### src/rtl/ekf_stage_scheduler_if.sv
// ekf_stage_scheduler_if
//   Groups the handshake and operand signals of the EKF stage scheduler.
//   slave  : the scheduler itself. It accepts sensor packets, drives stage
//            requests and operands.
//   master : the environment. This is the sensor front end plus PE_config.
// Signals:
//   odo_val/odo_rdy, odo_v, odo_w          odometry packet handshake
//   obs_val/obs_rdy, obs_id, obs_r, obs_b  observation packet handshake
//   stage_val (one-hot), stage_rdy         stage request / PE_config status
//   cur_v, cur_w, cur_id, cur_r, cur_b     operands for the running stage
//   lm_cnt, stage_done, obs_err            landmark count and event pulses
interface ekf_stage_scheduler_if #(
  parameter int RSA_DW = 16,
  parameter int LM_IDW = 9
);
  logic              odo_val;
  logic              odo_rdy;
  logic [RSA_DW-1:0] odo_v;
  logic [RSA_DW-1:0] odo_w;
  logic              obs_val;
  logic              obs_rdy;
  logic [LM_IDW-1:0] obs_id;
  logic [RSA_DW-1:0] obs_r;
  logic [RSA_DW-1:0] obs_b;
  logic [2:0]        stage_val;
  logic [2:0]        stage_rdy;
  logic [RSA_DW-1:0] cur_v;
  logic [RSA_DW-1:0] cur_w;
  logic [LM_IDW-1:0] cur_id;
  logic [RSA_DW-1:0] cur_r;
  logic [RSA_DW-1:0] cur_b;
  logic [LM_IDW-1:0] lm_cnt;
  logic              stage_done;
  logic              obs_err;

  modport master (
    output odo_val, odo_v, odo_w, obs_val, obs_id, obs_r, obs_b, stage_rdy,
    input  odo_rdy, obs_rdy, stage_val, cur_v, cur_w, cur_id, cur_r, cur_b,
           lm_cnt, stage_done, obs_err
  );

  modport slave (
    input  odo_val, odo_v, odo_w, obs_val, obs_id, obs_r, obs_b, stage_rdy,
    output odo_rdy, obs_rdy, stage_val, cur_v, cur_w, cur_id, cur_r, cur_b,
           lm_cnt, stage_done, obs_err
  );
endinterface

### src/rtl/ekf_stage_scheduler.sv
// ekf_stage_scheduler
//   This block sits upstream of PE_config and sequences its EKF stages.
//   Odometry is latched into a single pending register. Observations are
//   queued in a small FIFO.
//   An IDLE/ISSUE/WAIT_DONE FSM chooses the next stage. PRD is chosen when
//   odometry is pending. NEW or UPD is chosen from the FIFO head. The FSM
//   issues the chosen stage over stage_val/stage_rdy and then waits until
//   PE_config reports that it is ready again.
// Ports:
//   clk      clock
//   sys_rst  synchronous active-high reset
//   bus      ekf_stage_scheduler_if.slave (see interface header)
module ekf_stage_scheduler #(
  parameter int RSA_DW       = 16,
  parameter int LM_IDW       = 9,
  parameter int MAX_LANDMARK = 500,
  parameter int FIFO_DEPTH   = 4
) (
  input  logic                  clk,
  input  logic                  sys_rst,
  ekf_stage_scheduler_if.slave  bus
);

  localparam int PTR_W = (FIFO_DEPTH > 1) ? $clog2(FIFO_DEPTH) : 1;
  localparam int CNT_W = $clog2(FIFO_DEPTH + 1);

  typedef enum logic [1:0] {IDLE, ISSUE, WAIT_DONE} state_e;

  // The encoding is identical to the one-hot stage_val code seen by PE_config.
  typedef enum logic [2:0] {
    STG_NONE = 3'b000,
    STG_PRD  = 3'b001,
    STG_NEW  = 3'b010,
    STG_UPD  = 3'b100
  } stage_e;

  typedef struct packed {
    logic [LM_IDW-1:0] id;
    logic [RSA_DW-1:0] r;
    logic [RSA_DW-1:0] b;
  } obs_t;

  state_e            state_q, state_d;
  stage_e            stage_q, stage_d;
  logic              odo_pend_q;
  logic [RSA_DW-1:0] cur_v_q, cur_w_q;
  logic [LM_IDW-1:0] lm_cnt_q;
  logic              stage_done_q, obs_err_q;

  obs_t              fifo_mem [FIFO_DEPTH];
  logic [PTR_W-1:0]  wr_ptr_q, rd_ptr_q;
  logic [CNT_W-1:0]  fifo_cnt_q;
  obs_t              head;
  logic              fifo_empty, fifo_full;

  logic odo_hs, obs_push, fifo_pop, drop, done, clr_odo, inc_lm;

  assign fifo_empty = (fifo_cnt_q == '0);
  assign fifo_full  = (fifo_cnt_q == CNT_W'(FIFO_DEPTH));
  assign head       = fifo_mem[rd_ptr_q];

  // Odometry is refused while it is pending and also for the whole PRD
  // stage. This keeps cur_v/cur_w stable under the PRD nonlinear path.
  assign bus.odo_rdy = !sys_rst && !odo_pend_q &&
                       !(state_q != IDLE && stage_q == STG_PRD);
  assign bus.obs_rdy = !sys_rst && !fifo_full;
  assign odo_hs      = bus.odo_val && bus.odo_rdy;
  assign obs_push    = bus.obs_val && bus.obs_rdy;

  assign bus.stage_val  = (!sys_rst && state_q == ISSUE) ? stage_q : STG_NONE;
  assign bus.cur_v      = cur_v_q;
  assign bus.cur_w      = cur_w_q;
  // Head fields read as zero while the FIFO is empty or in reset. This avoids
  // exposing stale entries and entries that were never written.
  assign bus.cur_id     = (sys_rst || fifo_empty) ? '0 : head.id;
  assign bus.cur_r      = (sys_rst || fifo_empty) ? '0 : head.r;
  assign bus.cur_b      = (sys_rst || fifo_empty) ? '0 : head.b;
  assign bus.lm_cnt     = lm_cnt_q;
  assign bus.stage_done = stage_done_q;
  assign bus.obs_err    = obs_err_q;

  // NOTE: every output of this block gets a default before the case, so no
  // path can leave one unassigned and infer a latch.
  always_comb begin
    state_d = state_q;
    stage_d = stage_q;
    drop    = 1'b0;
    done    = 1'b0;
    clr_odo = 1'b0;
    inc_lm  = 1'b0;
    unique case (state_q)
      IDLE: begin
        if (odo_pend_q) begin
          stage_d = STG_PRD;
          state_d = ISSUE;
        end else if (!fifo_empty) begin
          if (head.id < lm_cnt_q) begin
            stage_d = STG_UPD;
            state_d = ISSUE;
          end else if (head.id == lm_cnt_q &&
                       lm_cnt_q < LM_IDW'(MAX_LANDMARK)) begin
            stage_d = STG_NEW;
            state_d = ISSUE;
          end else begin
            // The id skips ahead of the map, or the map is full.
            drop = 1'b1;
          end
        end
      end
      ISSUE: begin
        // PE_config reports that it is busy, which means it took the request.
        if (bus.stage_rdy == 3'b000) begin
          state_d = WAIT_DONE;
          clr_odo = (stage_q == STG_PRD);
        end
      end
      WAIT_DONE: begin
        if (bus.stage_rdy == 3'b111) begin
          done    = 1'b1;
          inc_lm  = (stage_q == STG_NEW);
          state_d = IDLE;
        end
      end
      default: state_d = IDLE;
    endcase
  end

  assign fifo_pop = drop || (done && stage_q != STG_PRD);

  // NOTE: state registers use non-blocking assignment only. All registers then
  // update together at the edge, whatever order the always blocks evaluate in.
  always_ff @(posedge clk) begin
    if (sys_rst) begin
      state_q <= IDLE;
      stage_q <= STG_NONE;
    end else begin
      state_q <= state_d;
      stage_q <= stage_d;
    end
  end

  always_ff @(posedge clk) begin
    if (sys_rst) begin
      odo_pend_q   <= 1'b0;
      cur_v_q      <= '0;
      cur_w_q      <= '0;
      lm_cnt_q     <= '0;
      stage_done_q <= 1'b0;
      obs_err_q    <= 1'b0;
      wr_ptr_q     <= '0;
      rd_ptr_q     <= '0;
      fifo_cnt_q   <= '0;
    end else begin
      stage_done_q <= done;
      obs_err_q    <= drop;
      if (odo_hs) begin
        odo_pend_q <= 1'b1;
        cur_v_q    <= bus.odo_v;
        cur_w_q    <= bus.odo_w;
      end else if (clr_odo) begin
        odo_pend_q <= 1'b0;
      end
      if (inc_lm) lm_cnt_q <= lm_cnt_q + 1'b1;
      if (obs_push) wr_ptr_q <= wr_ptr_q + 1'b1;
      if (fifo_pop) rd_ptr_q <= rd_ptr_q + 1'b1;
      unique case ({obs_push, fifo_pop})
        2'b10:   fifo_cnt_q <= fifo_cnt_q + 1'b1;
        2'b01:   fifo_cnt_q <= fifo_cnt_q - 1'b1;
        default: fifo_cnt_q <= fifo_cnt_q;
      endcase
    end
  end

  // NOTE: the FIFO storage has no reset. Resetting the pointers and the count
  // already empties the FIFO, and no entry is read before it is written.
  always_ff @(posedge clk) begin
    if (obs_push) fifo_mem[wr_ptr_q] <= '{id: bus.obs_id, r: bus.obs_r, b: bus.obs_b};
  end

endmodule

### src/flat_wrapper.sv
// flat-port wrapper written by rule: the top's interface ports become plain ports
module ekf_stage_scheduler_flat 
#(
  parameter int RSA_DW       = 16,
  parameter int LM_IDW       = 9,
  parameter int MAX_LANDMARK = 500,
  parameter int FIFO_DEPTH   = 4
)
  (clk, sys_rst, bus_odo_val, bus_odo_v, bus_odo_w, bus_obs_val, bus_obs_id, bus_obs_r, bus_obs_b, bus_stage_rdy, bus_odo_rdy, bus_obs_rdy, bus_stage_val, bus_cur_v, bus_cur_w, bus_cur_id, bus_cur_r, bus_cur_b, bus_lm_cnt, bus_stage_done, bus_obs_err);
  ekf_stage_scheduler_if #(.RSA_DW(RSA_DW), .LM_IDW(LM_IDW)) bus_i ();
  input  logic clk;
  input  logic sys_rst;
  input wire logic [$bits(bus_i.odo_val)-1:0] bus_odo_val;
  input wire logic [$bits(bus_i.odo_v)-1:0] bus_odo_v;
  input wire logic [$bits(bus_i.odo_w)-1:0] bus_odo_w;
  input wire logic [$bits(bus_i.obs_val)-1:0] bus_obs_val;
  input wire logic [$bits(bus_i.obs_id)-1:0] bus_obs_id;
  input wire logic [$bits(bus_i.obs_r)-1:0] bus_obs_r;
  input wire logic [$bits(bus_i.obs_b)-1:0] bus_obs_b;
  input wire logic [$bits(bus_i.stage_rdy)-1:0] bus_stage_rdy;
  output wire logic [$bits(bus_i.odo_rdy)-1:0] bus_odo_rdy;
  output wire logic [$bits(bus_i.obs_rdy)-1:0] bus_obs_rdy;
  output wire logic [$bits(bus_i.stage_val)-1:0] bus_stage_val;
  output wire logic [$bits(bus_i.cur_v)-1:0] bus_cur_v;
  output wire logic [$bits(bus_i.cur_w)-1:0] bus_cur_w;
  output wire logic [$bits(bus_i.cur_id)-1:0] bus_cur_id;
  output wire logic [$bits(bus_i.cur_r)-1:0] bus_cur_r;
  output wire logic [$bits(bus_i.cur_b)-1:0] bus_cur_b;
  output wire logic [$bits(bus_i.lm_cnt)-1:0] bus_lm_cnt;
  output wire logic [$bits(bus_i.stage_done)-1:0] bus_stage_done;
  output wire logic [$bits(bus_i.obs_err)-1:0] bus_obs_err;
  assign bus_i.odo_val = bus_odo_val;
  assign bus_i.odo_v = bus_odo_v;
  assign bus_i.odo_w = bus_odo_w;
  assign bus_i.obs_val = bus_obs_val;
  assign bus_i.obs_id = bus_obs_id;
  assign bus_i.obs_r = bus_obs_r;
  assign bus_i.obs_b = bus_obs_b;
  assign bus_i.stage_rdy = bus_stage_rdy;
  assign bus_odo_rdy = bus_i.odo_rdy;
  assign bus_obs_rdy = bus_i.obs_rdy;
  assign bus_stage_val = bus_i.stage_val;
  assign bus_cur_v = bus_i.cur_v;
  assign bus_cur_w = bus_i.cur_w;
  assign bus_cur_id = bus_i.cur_id;
  assign bus_cur_r = bus_i.cur_r;
  assign bus_cur_b = bus_i.cur_b;
  assign bus_lm_cnt = bus_i.lm_cnt;
  assign bus_stage_done = bus_i.stage_done;
  assign bus_obs_err = bus_i.obs_err;
  ekf_stage_scheduler #(.RSA_DW(RSA_DW), .LM_IDW(LM_IDW), .MAX_LANDMARK(MAX_LANDMARK), .FIFO_DEPTH(FIFO_DEPTH)) u_core (.clk(clk), .sys_rst(sys_rst), .bus(bus_i));
endmodule
### config.mk
export PLATFORM = ihp-sg13g2
export DESIGN_NAME = ekf_stage_scheduler_flat
export DESIGN_NICKNAME = d
export VERILOG_FILES = /design/src/rtl/ekf_stage_scheduler_if.sv /design/src/rtl/ekf_stage_scheduler.sv /design/src/flat_wrapper.sv
export SDC_FILE = /design/constraint.sdc
export NUM_CORES = 1
export LEC_CHECK = 0
export BUFFER_PORTS_ARGS = -buffer_cell sg13g2_buf_2
export CORE_AREA = 20 20 230 181
export CTS_CLUSTER_DIAMETER = 150
export DETAILED_ROUTE_END_ITERATION = 8
export DIE_AREA = 0 0 250 201
export MAX_ROUTING_LAYER = Metal4
export PLACE_DENSITY_LB_ADDON = 0.25
export SLEW_MARGIN = 25
export SYNTH_ARGS = -nofsm -noshare
export SYNTH_HDL_FRONTEND = slang
export SYNTH_SLANG_ARGS = --single-unit
### constraint.sdc
create_clock -name clk -period 2.19 [get_ports clk]
set_input_delay 0.438 -clock clk [delete_from_list [all_inputs] [get_ports clk]]
set_output_delay 0.438 -clock clk [all_outputs]
set_load 0.005 [all_outputs]
; Word level (Yosys, flattened, before mapping)
; Memories as Yosys holds them, arrays and structs flattened. A register that Yosys moved wholly into a read port is not among the register bits.
; Cells that the tools add are included.
[op_classes]
n_addsub = 5
order_cmp = 2
eq_ne = 15
n_mux = 33
n_reduce_logical = 24
[ops]
columns = operator, count
row1 = $mux W16, 2
row2 = $mux W2, 8
row3 = $mux W1, 15
row4 = $mux W3, 5
row5 = $add A9 B1 Y9 const B, 1
row6 = $eq A9 B9 Y1, 1
row7 = $logic_and A1 B1 Y1, 9
row8 = $lt A9 B9 Y1, 1
row9 = $lt A9 B9 Y1 const B, 1
row10 = $mux W9, 1
row11 = $eq A3 B3 Y1 const B, 2
row12 = $logic_not A3 Y1, 2
row13 = $pmux W2 S3, 1
row14 = $pmux W3 S2, 1
row15 = $reduce_bool A2 Y1, 3
row16 = $add A2 B1 Y2 const B, 2
row17 = $eq A2 B1 Y1 const B, 2
row18 = $eq A2 B2 Y1 const B, 2
row19 = $logic_not A1 Y1, 4
row20 = $ne A2 B1 Y1 const B, 2
row21 = $ne A4 B1 Y1 const B, 1
row22 = $reduce_and A4 Y1, 1
row23 = $add A3 B1 Y3 const B, 1
row24 = $eq A3 B1 Y1 const B, 1
row25 = other kinds (9), 10
[word_totals]
regBits = 56
ram_bits = 164
out_inout_bits = 89
memories = 1
[mem_list]
columns = memory, depth, word_bits, read_ports, rd_ports_with_merged_regs, wr, line
row1 = u_core.fifo_mem, 4, 41, 1, 1, 1, ekf_stage_scheduler.sv:50  ; obs_t fifo_mem [FIFO_DEPTH];

; Longest topological paths before layout
; Gate-level depths: netlist of run 1.
[logic_depth]
depth_word = 10
mapped_depth = 11

; Worst setup path after synthesis of run 1
; Ideal clock, no wire load.
[synth_timing]
path_type = flip-flop to flip-flop
from = reg with a tool-made name
to = reg u_core.fifo_cnt_q[2]
setup_time_ps = 138
arrival_ps = 1583
required_ps = 2052
path_slack_ps = 469
stages_incl_launch_ff = 11
n_path_buf = 2
path_cell_list = dfrbpq_1 -> buf_16 -> mux4_1 -> xnor2_1 -> nand4_1 -> nor3_1 -> a221oi_1 -> o21ai_1 -> buf_4 -> mux2_1 -> a221oi_1
[synth_lines]
columns = item, line
row1 = to (signal assigned), ekf_stage_scheduler.sv:167  ; 2'b10: fifo_cnt_q <= fifo_cnt_q + 1'b1;
row2 = to (signal assigned), ekf_stage_scheduler.sv:168  ; 2'b01: fifo_cnt_q <= fifo_cnt_q - 1'b1;
row3 = to (signal assigned), ekf_stage_scheduler.sv:169  ; default: fifo_cnt_q <= fifo_cnt_q;
row4 = to (decl), ekf_stage_scheduler.sv:52  ; logic [CNT_W-1:0] fifo_cnt_q;

==> results of run 1 <==
per-layer routing:
layer	vias up	wire length (µm)	track usage
Metal1	3645	-	-
Metal2	3014	19200	0.226
Metal3	71	14300	0.135
Metal4	0	265	0
Metal5	-	0	-
sequential cells by signal (all words and copies together) (netlist names), named ones only:
signal / cells
u_core.stage_q: 3
u_core.bus.lm_cnt: 9
u_core.state_q: 2
u_core.fifo_cnt_q: 3
u_core.bus.cur_v: 16
u_core.wr_ptr_q: 2
u_core.rd_ptr_q: 2
u_core.odo_pend_q: 1
u_core.fifo_mem: 164
u_core.bus.stage_done: 1
u_core.bus.cur_w: 16
u_core.bus.obs_err: 1
per-stage QoR:
stage,instances,area (µm²)
floorplan,1013,20300
global placement,1193,21900
detailed placement,1193,21900
CTS,1227,23300
global route,1228,23300
finish,1228,23300
cell type report:
type | instances | area [µm²] | area share
Clock buffer | 33 | 1390 | 0.0596
Clock inverter | 1 | 7.26 | 0.000312
Inverter | 8 | 43.5 | 0.00187
Multi-Input combinational cell | 504 | 7220 | 0.310
Sequential cell | 222 | 10900 | 0.467
Tie cell | 222 | 1610 | 0.0692
Timing Repair Buffer | 238 | 2120 | 0.0913
kinds of logic (layout without fill, tap and decap cells):
kind of cell           after synthesis  after routing  synth area share
flip-flops                         222            222             0.583
XOR/XNOR                            16             16            0.0125
AND/OR/NAND/NOR                    219            219            0.0986
AO/OA/AOI/OAI                       61             61            0.0310
other                                1            222          0.000389
buffers and inverters               65            280            0.0292
multiplexers                       208            208             0.245
power by group:
group          internal (µW)  switching, µW
registers               6560            296
clock network           2020           1120
logic                   1160            797
total                   9730           2210
worst max-delay path, stage by stage (launching register included):
cell      delay, ns
dfrbpq_1       0.31
buf_1          0.25
buf_2          0.21
buf_2          0.20
mux4_1         0.17
and2_1         0.09
buf_2          0.07
placed cells by master (no fill, tap or decap), types with 40 or more instances in the layout:
| cell | Yosys | layout |
|---|---|---|
| buf_2 | 1 | 178 |
| buf_1 | 51 | 51 |
| mux4_1 | 40 | 40 |
| nand2_1 | 80 | 80 |
| o21ai_1 | 42 | 42 |
| mux2_1 | 168 | 168 |
| and2_1 | 50 | 50 |
| tiehi | 1 | 222 |
| dfrbpq_1 | 222 | 221 |
worst min path at each step:
stage,startpoint,endpoint,depth (start not counted)
floorplan,u_core.bus.cur_v[0],u_core.bus.cur_v[0],2
global placement,u_core.bus.cur_w[15],u_core.bus.cur_w[15],2
detailed placement,u_core.bus.cur_v[3],u_core.bus.cur_v[3],2
CTS,bus_odo_v[13],u_core.bus.cur_v[13],3
global route,bus_odo_w[15],u_core.bus.cur_w[15],3
finish,u_core.bus.cur_v[8],u_core.bus.cur_v[8],2
what timing repair did:
action / CTS / global route
resized for setup: 1 / 2
setup endpoints to repair: 8 / 29
pin swaps: 0 / 1
hold buffers: 0 / 0
setup buffers: 0 / 1
==> key figures, run 1 <==
Outcome
  – Status: complete, no violations

Floorplan
  – IO Count: 169
  – Initial core utilization: 0.574
  – Die Ht: 201 µm
  – Cell Rows: 41
  – Die width: 250 µm
  – Die Area: 0.0503 mm²
  – N_taps: 0
  – Core outline area: 0.0325 mm²

Clock network
  – Longest Clk Path Bufs: 3
  – Root buffer cell: buf_8
  – Clock slew at reported path FFs: 0.03 ns
  – H-tree Lvls: 2
  – CTS tree: built
  – Worst-Skew Late Latency: 0.30 ns
  – Inserted Clock Buffers: 33
  – Sink Count: 222

Worst setup path
  – FF-to-FF path depth: 9
  – Critical Path Sink: bus_cur_r[3]
  – Worst Setup Start Kind: flop
  – Crit-path max FO: 8
  – R2r setup slk: 0.22 ns
  – Worst path required time: 1.75 ns
  – RR Endpoint: u_core.fifo_cnt_q[2]
  – WS Path Type: flop to output port
  – Critical Path AT: 1.62 ns
  – CP endpoint kind: output port

Place
  – Pre-CTS setup slack: 0.0968 ns
  – Placer Congestion: 0.633
  – PortBufs: 168
  – Post-DP HPWL: 26.2 mm

Drt
  – DRT antenna net count: 0
  – Final wirelength: 33.7 mm
  – Drt pass-1 iters: 4
  – Vias: 6,730
  – Drt initial violations: 249
  – Vias per cell: 5.48
  – Wire per inst: 27.5 µm
  – DRC: 0

GRT
  – Global-route wire length before repair: 51.4 mm
  – Global route overflow: 0
  – Total GRT Usage: 0.122
  – Largest net degree at the start of global routing: 9
  – Number of global-route vias before repair: 7,281
  – Initial antenna violation count: 0

Layout
  – Nets: 1,309
  – Area Growth Syn to Fin: 24.8%
  – Antenna cell count: 0
  – Core Util, Final: 0.716
  – Fill cell count: 1,409
  – Share of layout cells above drive strength 1: 0.184

Synthesis
  – Top-count cell post-synth: dfrbpq_1
  – Yosys warns: 1
  – Synth area leader: dfrbpq_1
  – Netlist cell types: 34
  – Avg Cell Area, Syn: 23.5 µm²
  – Top FF cell, synth: dfrbpq_1
  – Post-synthesis register bit count: 222
  – Cells after Synth: 792
  – Mapped cell area: 0.0186 mm²
  – Synth cell count leaders: dfrbpq_1, mux2_1, nand2_1, buf_1, and2_1
  – Synth area leaders: dfrbpq_1, mux2_1, mux4_1, nand2_1, and2_1
  – Sequential area share after synthesis: 0.583
  – Share of the synthesized area in the top cell type: 0.583

STA
  – Final setup viols: 0
  – Max_slew headroom: 0.816
  – Hold_ws: 0.290 ns
  – Final clock skew: 0.0102 ns
  – Period utilization: 0.939
  – Post-route setup TNS: 0 ns
  – Final Hold Vio Count: 0
  – Worst Tran Pin Value: 0.462 ns
  – Max Slew Vio Count: 0
  – Final worst path period need: 2.06 ns
  – RSZ-0062 raised after global routing: false
  – FMAX: 486 MHz
  – Final worst slack: 0.134 ns
  – Max-fanout violation count: 0

Pwr
  – P_leak: 0.737 µW
  – PD cells: 513 mW/mm²
  – Max VDD drop: 7510 µV
  – Power Total: 11,900 µW

Job
  – MaxCap Viol Count: 0

Min path
  – Hold Path Class: flop to flop
No activity file was read; power rests on OpenSTA's default activity.
==> inputs of run 2 (changes only) <==
- GPL_TIMING_DRIVEN: default -> 0
- PLACE_DENSITY_LB_ADDON: 0.25 -> 0.3
==> run 2 against run 1 <==
Effect of this change:
- wire length rose by 5.6%
- via count grew 1.7%
- core utilization increased by 1.0 points
- hold slack hardly changed
- critical path depth increased by 5
- combinational power rose by 7%
- design area is 1.5% higher
- worst setup slack worse by 0.0070 ns
- flip-flop and latch count did not move
- maximum frequency fell by 0.34%
- clock skew increased by 0.00080 ns
- register-to-register slack lost 0.09 ns
==> key figures, run 2 (synthesis results as in run 1) <==
Floorplan
  – Die Ht: 201 µm (unchanged)
  – Die width: 250 µm (unchanged)
  – Cell Rows: 41 (unchanged)
  – N_taps: 0 (unchanged)
  – Die Area: 0.0503 mm² (unchanged)
  – IO Count: 169 (unchanged)
  – Initial core utilization: 0.574 (unchanged)
  – Core outline area: 0.0325 mm² (unchanged)

STA
  – FMAX: 485 MHz (-0.34%)
  – Max Slew Vio Count: 0 (unchanged)
  – Final Hold Vio Count: 0 (unchanged)
  – RSZ-0062 raised after global routing: false
  – Final clock skew: 0.0110 ns (+0.000804 ns)
  – Hold_ws: 0.291 ns (+0.000335 ns)
  – Final setup viols: 0 (unchanged)
  – Post-route setup TNS: 0 ns (unchanged)
  – Max_slew headroom: 0.875 (+0.0596)
  – Max-fanout violation count: 0 (unchanged)
  – Period utilization: 0.942 (+0.00319)
  – Worst Tran Pin Value: 0.313 ns (-0.149 ns)
  – Final worst path period need: 2.06 ns (+0.00698 ns)

GRT
  – Number of global-route vias before repair: 7,400 (+1.6%)
  – Largest net degree at the start of global routing: 9 (unchanged)
  – Total GRT Usage: 0.129 (+0.00723)
  – Global-route wire length before repair: 53.8 mm (+4.6%)
  – Global route overflow: 0 (unchanged)
  – Initial antenna violation count: 0 (unchanged)

Place
  – Post-DP HPWL: 28.0 mm (+7.0%)
  – PortBufs: 167 (-0.60%)
  – Placer Congestion: 0.624 (-1.4%)
  – Placed Instance Area: 0.0221 mm² (+1.0%)

Worst setup path
  – Worst path buffer plus inverter count: 3 (-1)
  – Cell mode on critical path: a221oi_1
  – R2r setup slk: 0.13 ns (-0.09 ns)
  – CP endpoint kind: flop
  – FF-to-FF path depth: 11 (+2)
  – Critical Path AT: 2.22 ns (+0.60 ns)
  – WS Path Type: flop to flop
  – Worst path max stage delay: 0.29 ns (-0.02 ns)
  – RR Endpoint: u_core.fifo_cnt_q[2]
  – Worst path required time: 2.35 ns (+0.60 ns)
  – Cell family with most CP delay: multiplexers
  – Crit-path slowest cell: mux4_1
  – Critical path, cell by cell: buf_16 > buf_8 > mux4_1 > xnor2_1 > nand4_1 > nor3_1 > a221oi_1 > o21ai_1 > buf_4 > mux2_1 > a221oi_1
  – Crit-path max FO: 8 (unchanged)
  – Worst Setup Start Kind: flop

Outcome
  – Status: complete, no violations

Layout
  – Fill cell count: 1,371 (-2.7%)
  – Flip-flop and latch area: 0.0109 mm² (about the same)
  – Design Area, Final: 0.0236 mm² (+1.5%)
  – Antenna cell count: 0 (unchanged)
  – Area of the multi-input gates: 0.00724 mm² (+0.30%)
  – Nets: 1,339 (+2.3%)
  – Share of layout cells above drive strength 1: 0.179 (-0.00518)
  – Largest register FFs: 164 (unchanged)
  – Core Util, Final: 0.726 (+0.0104)
  – Commonest cells after routing, fill and taps aside: dfrbpq_1, tiehi, buf_2, mux2_1, buf_1
  – Area Growth Syn to Fin: 26.6%
  – Top reg by flops: u_core.fifo_mem

Drt
  – Drt initial violations: 300 (+20%)
  – Vias: 6,843 (+1.7%)
  – DRC: 0 (unchanged)
  – Drt pass-1 iters: 4 (unchanged)
  – Vias per cell: 5.44 (-0.75%)
  – Final wirelength: 35.6 mm (+5.6%)
  – Wire per inst: 28.3 µm (+3.1%)
  – DRT antenna net count: 0 (unchanged)

Clock network
  – Hold buffers post-CTS: 0 (unchanged)
  – CTS tree: built
  – Sink Count: 222 (unchanged)
  – Longest Clk Path Bufs: 3 (unchanged)
  – Worst-Skew Late Latency: 0.30 ns (about the same)
  – Clock slew at reported path FFs: 0.03 ns (about the same)
  – H-tree Lvls: 2 (unchanged)
  – Inserted Clock Buffers: 33 (unchanged)
  – Root buffer cell: buf_8

Min path
  – Hold Path Class: flop to flop
  – Hold path endpoint: u_core.bus.cur_w[3]
  – Worst hold start: u_core.bus.cur_w[3]
  – Cells on Worst Hold Path: 2 (unchanged)

Pwr
  – Max VDD drop: 6200 µV (-17%)
  – PD cells: 510 mW/mm² (-0.58%)
  – P_leak: 0.727 µW (-1.4%)
  – Power Total: 12,000 µW (+0.87%)

Job
  – MaxCap Viol Count: 0 (unchanged)
## run 2: cell types whose count changed in the layout (fill, tap and decap cells not counted), moves of 3 or more
cell,before,now
buf_4,8,5
buf_8,6,12
buf_2,178,171
buf_1,51,84
## run 2: area by class of cell
cell class | count | share of cell area
Tie cell | 222 | 0.0682
Clock inverter | 1 | 0.000307
Buffer | 57 | 0.0221
Timing Repair Buffer | 211 | 0.0814
Inverter | 8 | 0.00184
Multi-Input combinational cell | 504 | 0.307
Sequential cell | 222 | 0.461
Clock buffer | 33 | 0.0588
## run 2: routing by layer
metal	GRT usage	wire, µm
Metal4	0.00221	788
Metal2	0.232	19500
Metal3	0.147	15400
Metal5	-	0
## run 2: worst register-to-register path, delay by kind of cell, from the launching register on
family	cells	stage delay [ns]
muxes	2	0.45
AOI/OAI and AO/OA	3	0.44
and+or+nand+nor	2	0.39
buffers and inverters	3	0.33
DFF	1	0.21
xor gates and xnor gates	1	0.10
## run 2: worst max-delay path by stage
stage / end / slack [ns] / depth (start not counted)
CTS: bus_cur_r[5] / 0.005 / 8
global placement: u_core.fifo_cnt_q[2] / 0.30 / 10
detailed placement: bus_cur_b[5] / -0.55 / 9
global route: u_core.fifo_cnt_q[2] / 0.003 / 11
floorplan: u_core.fifo_cnt_q[2] / 0.47 / 10
finish: u_core.fifo_cnt_q[2] / 0.13 / 11
## run 2: timing repair
item | in CTS | in global routing
setup endpoints to repair | 50 | 39
setup buffers | 0 | 0
gates resized for setup | 23 | 4
## run 2: metrics by stage
stage	instances	setup WS [ns]
global placement	1180	0.301
CTS	1258	0.00504
finish	1258	0.127
detailed placement	1224	-0.550
floorplan	1013	0.469
global route	1258	0.00251
## run 2: power breakdown
group,internal [µW],switching (µW)
sequential,6550,272
combinational,1240,864
clock,2020,1100
total,9810,2240
==> inputs of run 3 (changes only) <==
- CORE_AREA: 20 20 230 181 -> 20 20 194 265
- DIE_AREA: 0 0 250 201 -> 0 0 214 285
==> run 3 against run 2 <==
Effect of this change:
- wire length increased by 0.99%
- hold slack about the same
- register-to-register slack about the same
==> key figures, run 3 (synthesis results as in run 1) <==
Layout
  – Area Growth Syn to Fin: 26.7% (about the same)
  – Commonest cells after routing, fill and taps aside: dfrbpq_1, tiehi, buf_2, mux2_1, nand2_1
  – Fill cell count: 2,186 (+59%)
  – Top reg by flops: u_core.fifo_mem
  – Nets: 1,340 (+0.075%)
  – Core Util, Final: 0.562 (-0.164)
  – Finished Layout Cells: 1,259 (+0.079%)
  – Largest register FFs: 164 (unchanged)
  – Antenna cell count: 0 (unchanged)
  – Share of layout cells above drive strength 1: 0.183 (+0.00383)

Drt
  – Vias per cell: 5.43 (-0.18%)
  – Vias: 6,836 (-0.10%)
  – DRT antenna net count: 0 (unchanged)
  – Drt pass-1 iters: 4 (unchanged)
  – Wire per inst: 28.6 µm (+0.91%)
  – Drt initial violations: 278 (-7.3%)
  – DRC: 0 (unchanged)
  – Final wirelength: 36.0 mm (+0.99%)

Min path
  – Cells on Worst Hold Path: 2 (unchanged)
  – Hold path endpoint: u_core.bus.cur_v[9]
  – Hold Path Class: flop to flop
  – Worst hold start: u_core.bus.cur_v[9]

Pwr
  – P_leak: 1.31 µW (+80%)
  – PD cells: 511 mW/mm² (+0.16%)
  – Max VDD drop: 6030 µV (-2.8%)

Floorplan
  – IO Count: 169 (unchanged)
  – Core outline area: 0.0420 mm² (+29%)
  – Die width: 214 µm (-14%)
  – Die Ht: 285 µm (+42%)
  – Cell Rows: 64 (+56%)
  – Initial core utilization: 0.444 (-0.130)
  – Die Area: 0.0610 mm² (+21%)
  – N_taps: 0 (unchanged)

Clock network
  – Sink Count: 222 (unchanged)
  – Inserted Clock Buffers: 33 (unchanged)
  – Root buffer cell: buf_8
  – Clock slew at reported path FFs: 0.03 ns (about the same)
  – Worst-Skew Late Latency: 0.30 ns (about the same)
  – H-tree Lvls: 2 (unchanged)
  – Longest Clk Path Bufs: 3 (unchanged)
  – CTS tree: built

STA
  – Worst Tran Pin Value: 0.302 ns (-0.0103 ns)
  – Final worst path period need: 2.07 ns (+0.00680 ns)
  – Final clock skew: 0.00304 ns (-0.00798 ns)
  – Final Hold Vio Count: 0 (unchanged)
  – RSZ-0062 raised after global routing: true
  – Final setup viols: 0 (unchanged)
  – Max_slew headroom: 0.879 (+0.00410)
  – Max Slew Vio Count: 0 (unchanged)
  – Period utilization: 0.945 (+0.00311)
  – Final worst slack: 0.121 ns (-0.00680 ns)
  – Hold_ws: 0.290 ns (-0.000386 ns)
  – Max-fanout violation count: 0 (unchanged)
  – FMAX: 483 MHz (-0.33%)

Place
  – Pre-CTS setup slack: -0.583 ns (-0.0323 ns)
  – PortBufs: 167 (unchanged)
  – Placer Congestion: 0.623 (-0.13%)
  – Dpl cells: 1,224 (unchanged)
  – Post-DP HPWL: 28.0 mm (-0.25%)

Worst setup path
  – Critical path, cell by cell: buf_16 > buf_4 > buf_8 > buf_8 > buf_2 > buf_8 > mux4_1 > and2_1 > buf_2
  – FF-to-FF path depth: 11 (unchanged)
  – Worst path required time: 1.75 ns (-0.60 ns)
  – CP endpoint kind: output port
  – RR Endpoint: u_core.fifo_cnt_q[2]
  – Crit-path slowest cell: mux4_1
  – Worst Setup Start Kind: flop
  – WS Path Type: flop to output port
  – Critical Path AT: 1.63 ns (-0.59 ns)
  – Crit-path max FO: 8 (unchanged)
  – R2r setup slk: 0.12 ns (about the same)
  – Cell mode on critical path: buf_8
  – Worst path max stage delay: 0.23 ns (-0.06 ns)

GRT
  – Number of global-route vias before repair: 7,437 (+0.50%)
  – Global-route wire length before repair: 53.5 mm (-0.59%)
  – Total GRT Usage: 0.106 (-0.0231)
  – Largest net degree at the start of global routing: 9 (unchanged)
  – Global route overflow: 0 (unchanged)
  – Initial antenna violation count: 0 (unchanged)

Job
  – MaxCap Viol Count: 0 (unchanged)

Outcome
  – Status: complete, no violations
[run 3: cell count changes in the layout (fill, tap and decap cells not counted)]
cell / before / now
buf_2: 171 / 177
buf_1: 84 / 79
buf_4: 5 / 4
buf_8: 12 / 13
nor4_1: 0 / 1
nor4_2: 2 / 1
[run 3: routing by layer]
metal,routed length (µm),track usage,share of wire
Metal2,19800,0.192,0.55
Metal3,15900,0.121,0.44
Metal4,226,0.000217,0.0063
Metal5,0,-,0
[run 3: timing repair]
action,CTS,global route
hold buffers,0,0
resized for setup,24,6
setup buffers,0,1
pin swaps,0,2
setup endpoints to repair,50,39
[run 3: worst max path at each step]
stage                       start                    to  slack [ns]  cells past startpoint
after CTS                    flop          bus_cur_b[0]        0.01                      8
after floorplan              flop  u_core.fifo_cnt_q[2]        0.47                     10
final                        flop          bus_cur_r[9]        0.12                      9
after global placement    sys_rst         bus_cur_r[15]        0.18                      5
after detailed placement     flop         bus_cur_b[10]       -0.58                      9
after global routing         flop  u_core.fifo_cnt_q[2]       -0.01                     11
[run 3: worst max-delay path, delay by kind of cell (launching register included)]
kind	cells	cell delay (ns)
buffers and inverters	7	0.79
muxes	1	0.23
DFF	1	0.21
and+or+nand+nor	1	0.11
[run 3: per-stage QoR]
step / total power [µW] / cell area (µm²) / TNS [ns]
detailed placement: 8930 / 22100 / -15.88
CTS: 12100 / 23600 / 0
global placement: 8820 / 21800 / 0
floorplan: 8250 / 20300 / 0
global route: 12500 / 23600 / -0.0130
finish: 12100 / 23600 / 0
[run 3: layout make-up]
class                           count  area [µm²]  share of cell area
Clock buffer                       33        1390              0.0587
Tie cell                          222        1610              0.0682
Clock inverter                      1        7.26            0.000307
Inverter                            8        43.5             0.00184
Timing Repair Buffer              212        1940              0.0822
Multi-Input combinational cell    504        7230               0.306
Sequential cell                   222       10900               0.460
Buffer                             57         528              0.0223
[run 3: where the power goes]
part | switching (µW) | total (µW) | internal, µW
logic | 856 | 2100 | 1250
clock network | 1130 | 3150 | 2020
registers | 269 | 6820 | 6550
total | 2260 | 12100 | 9820
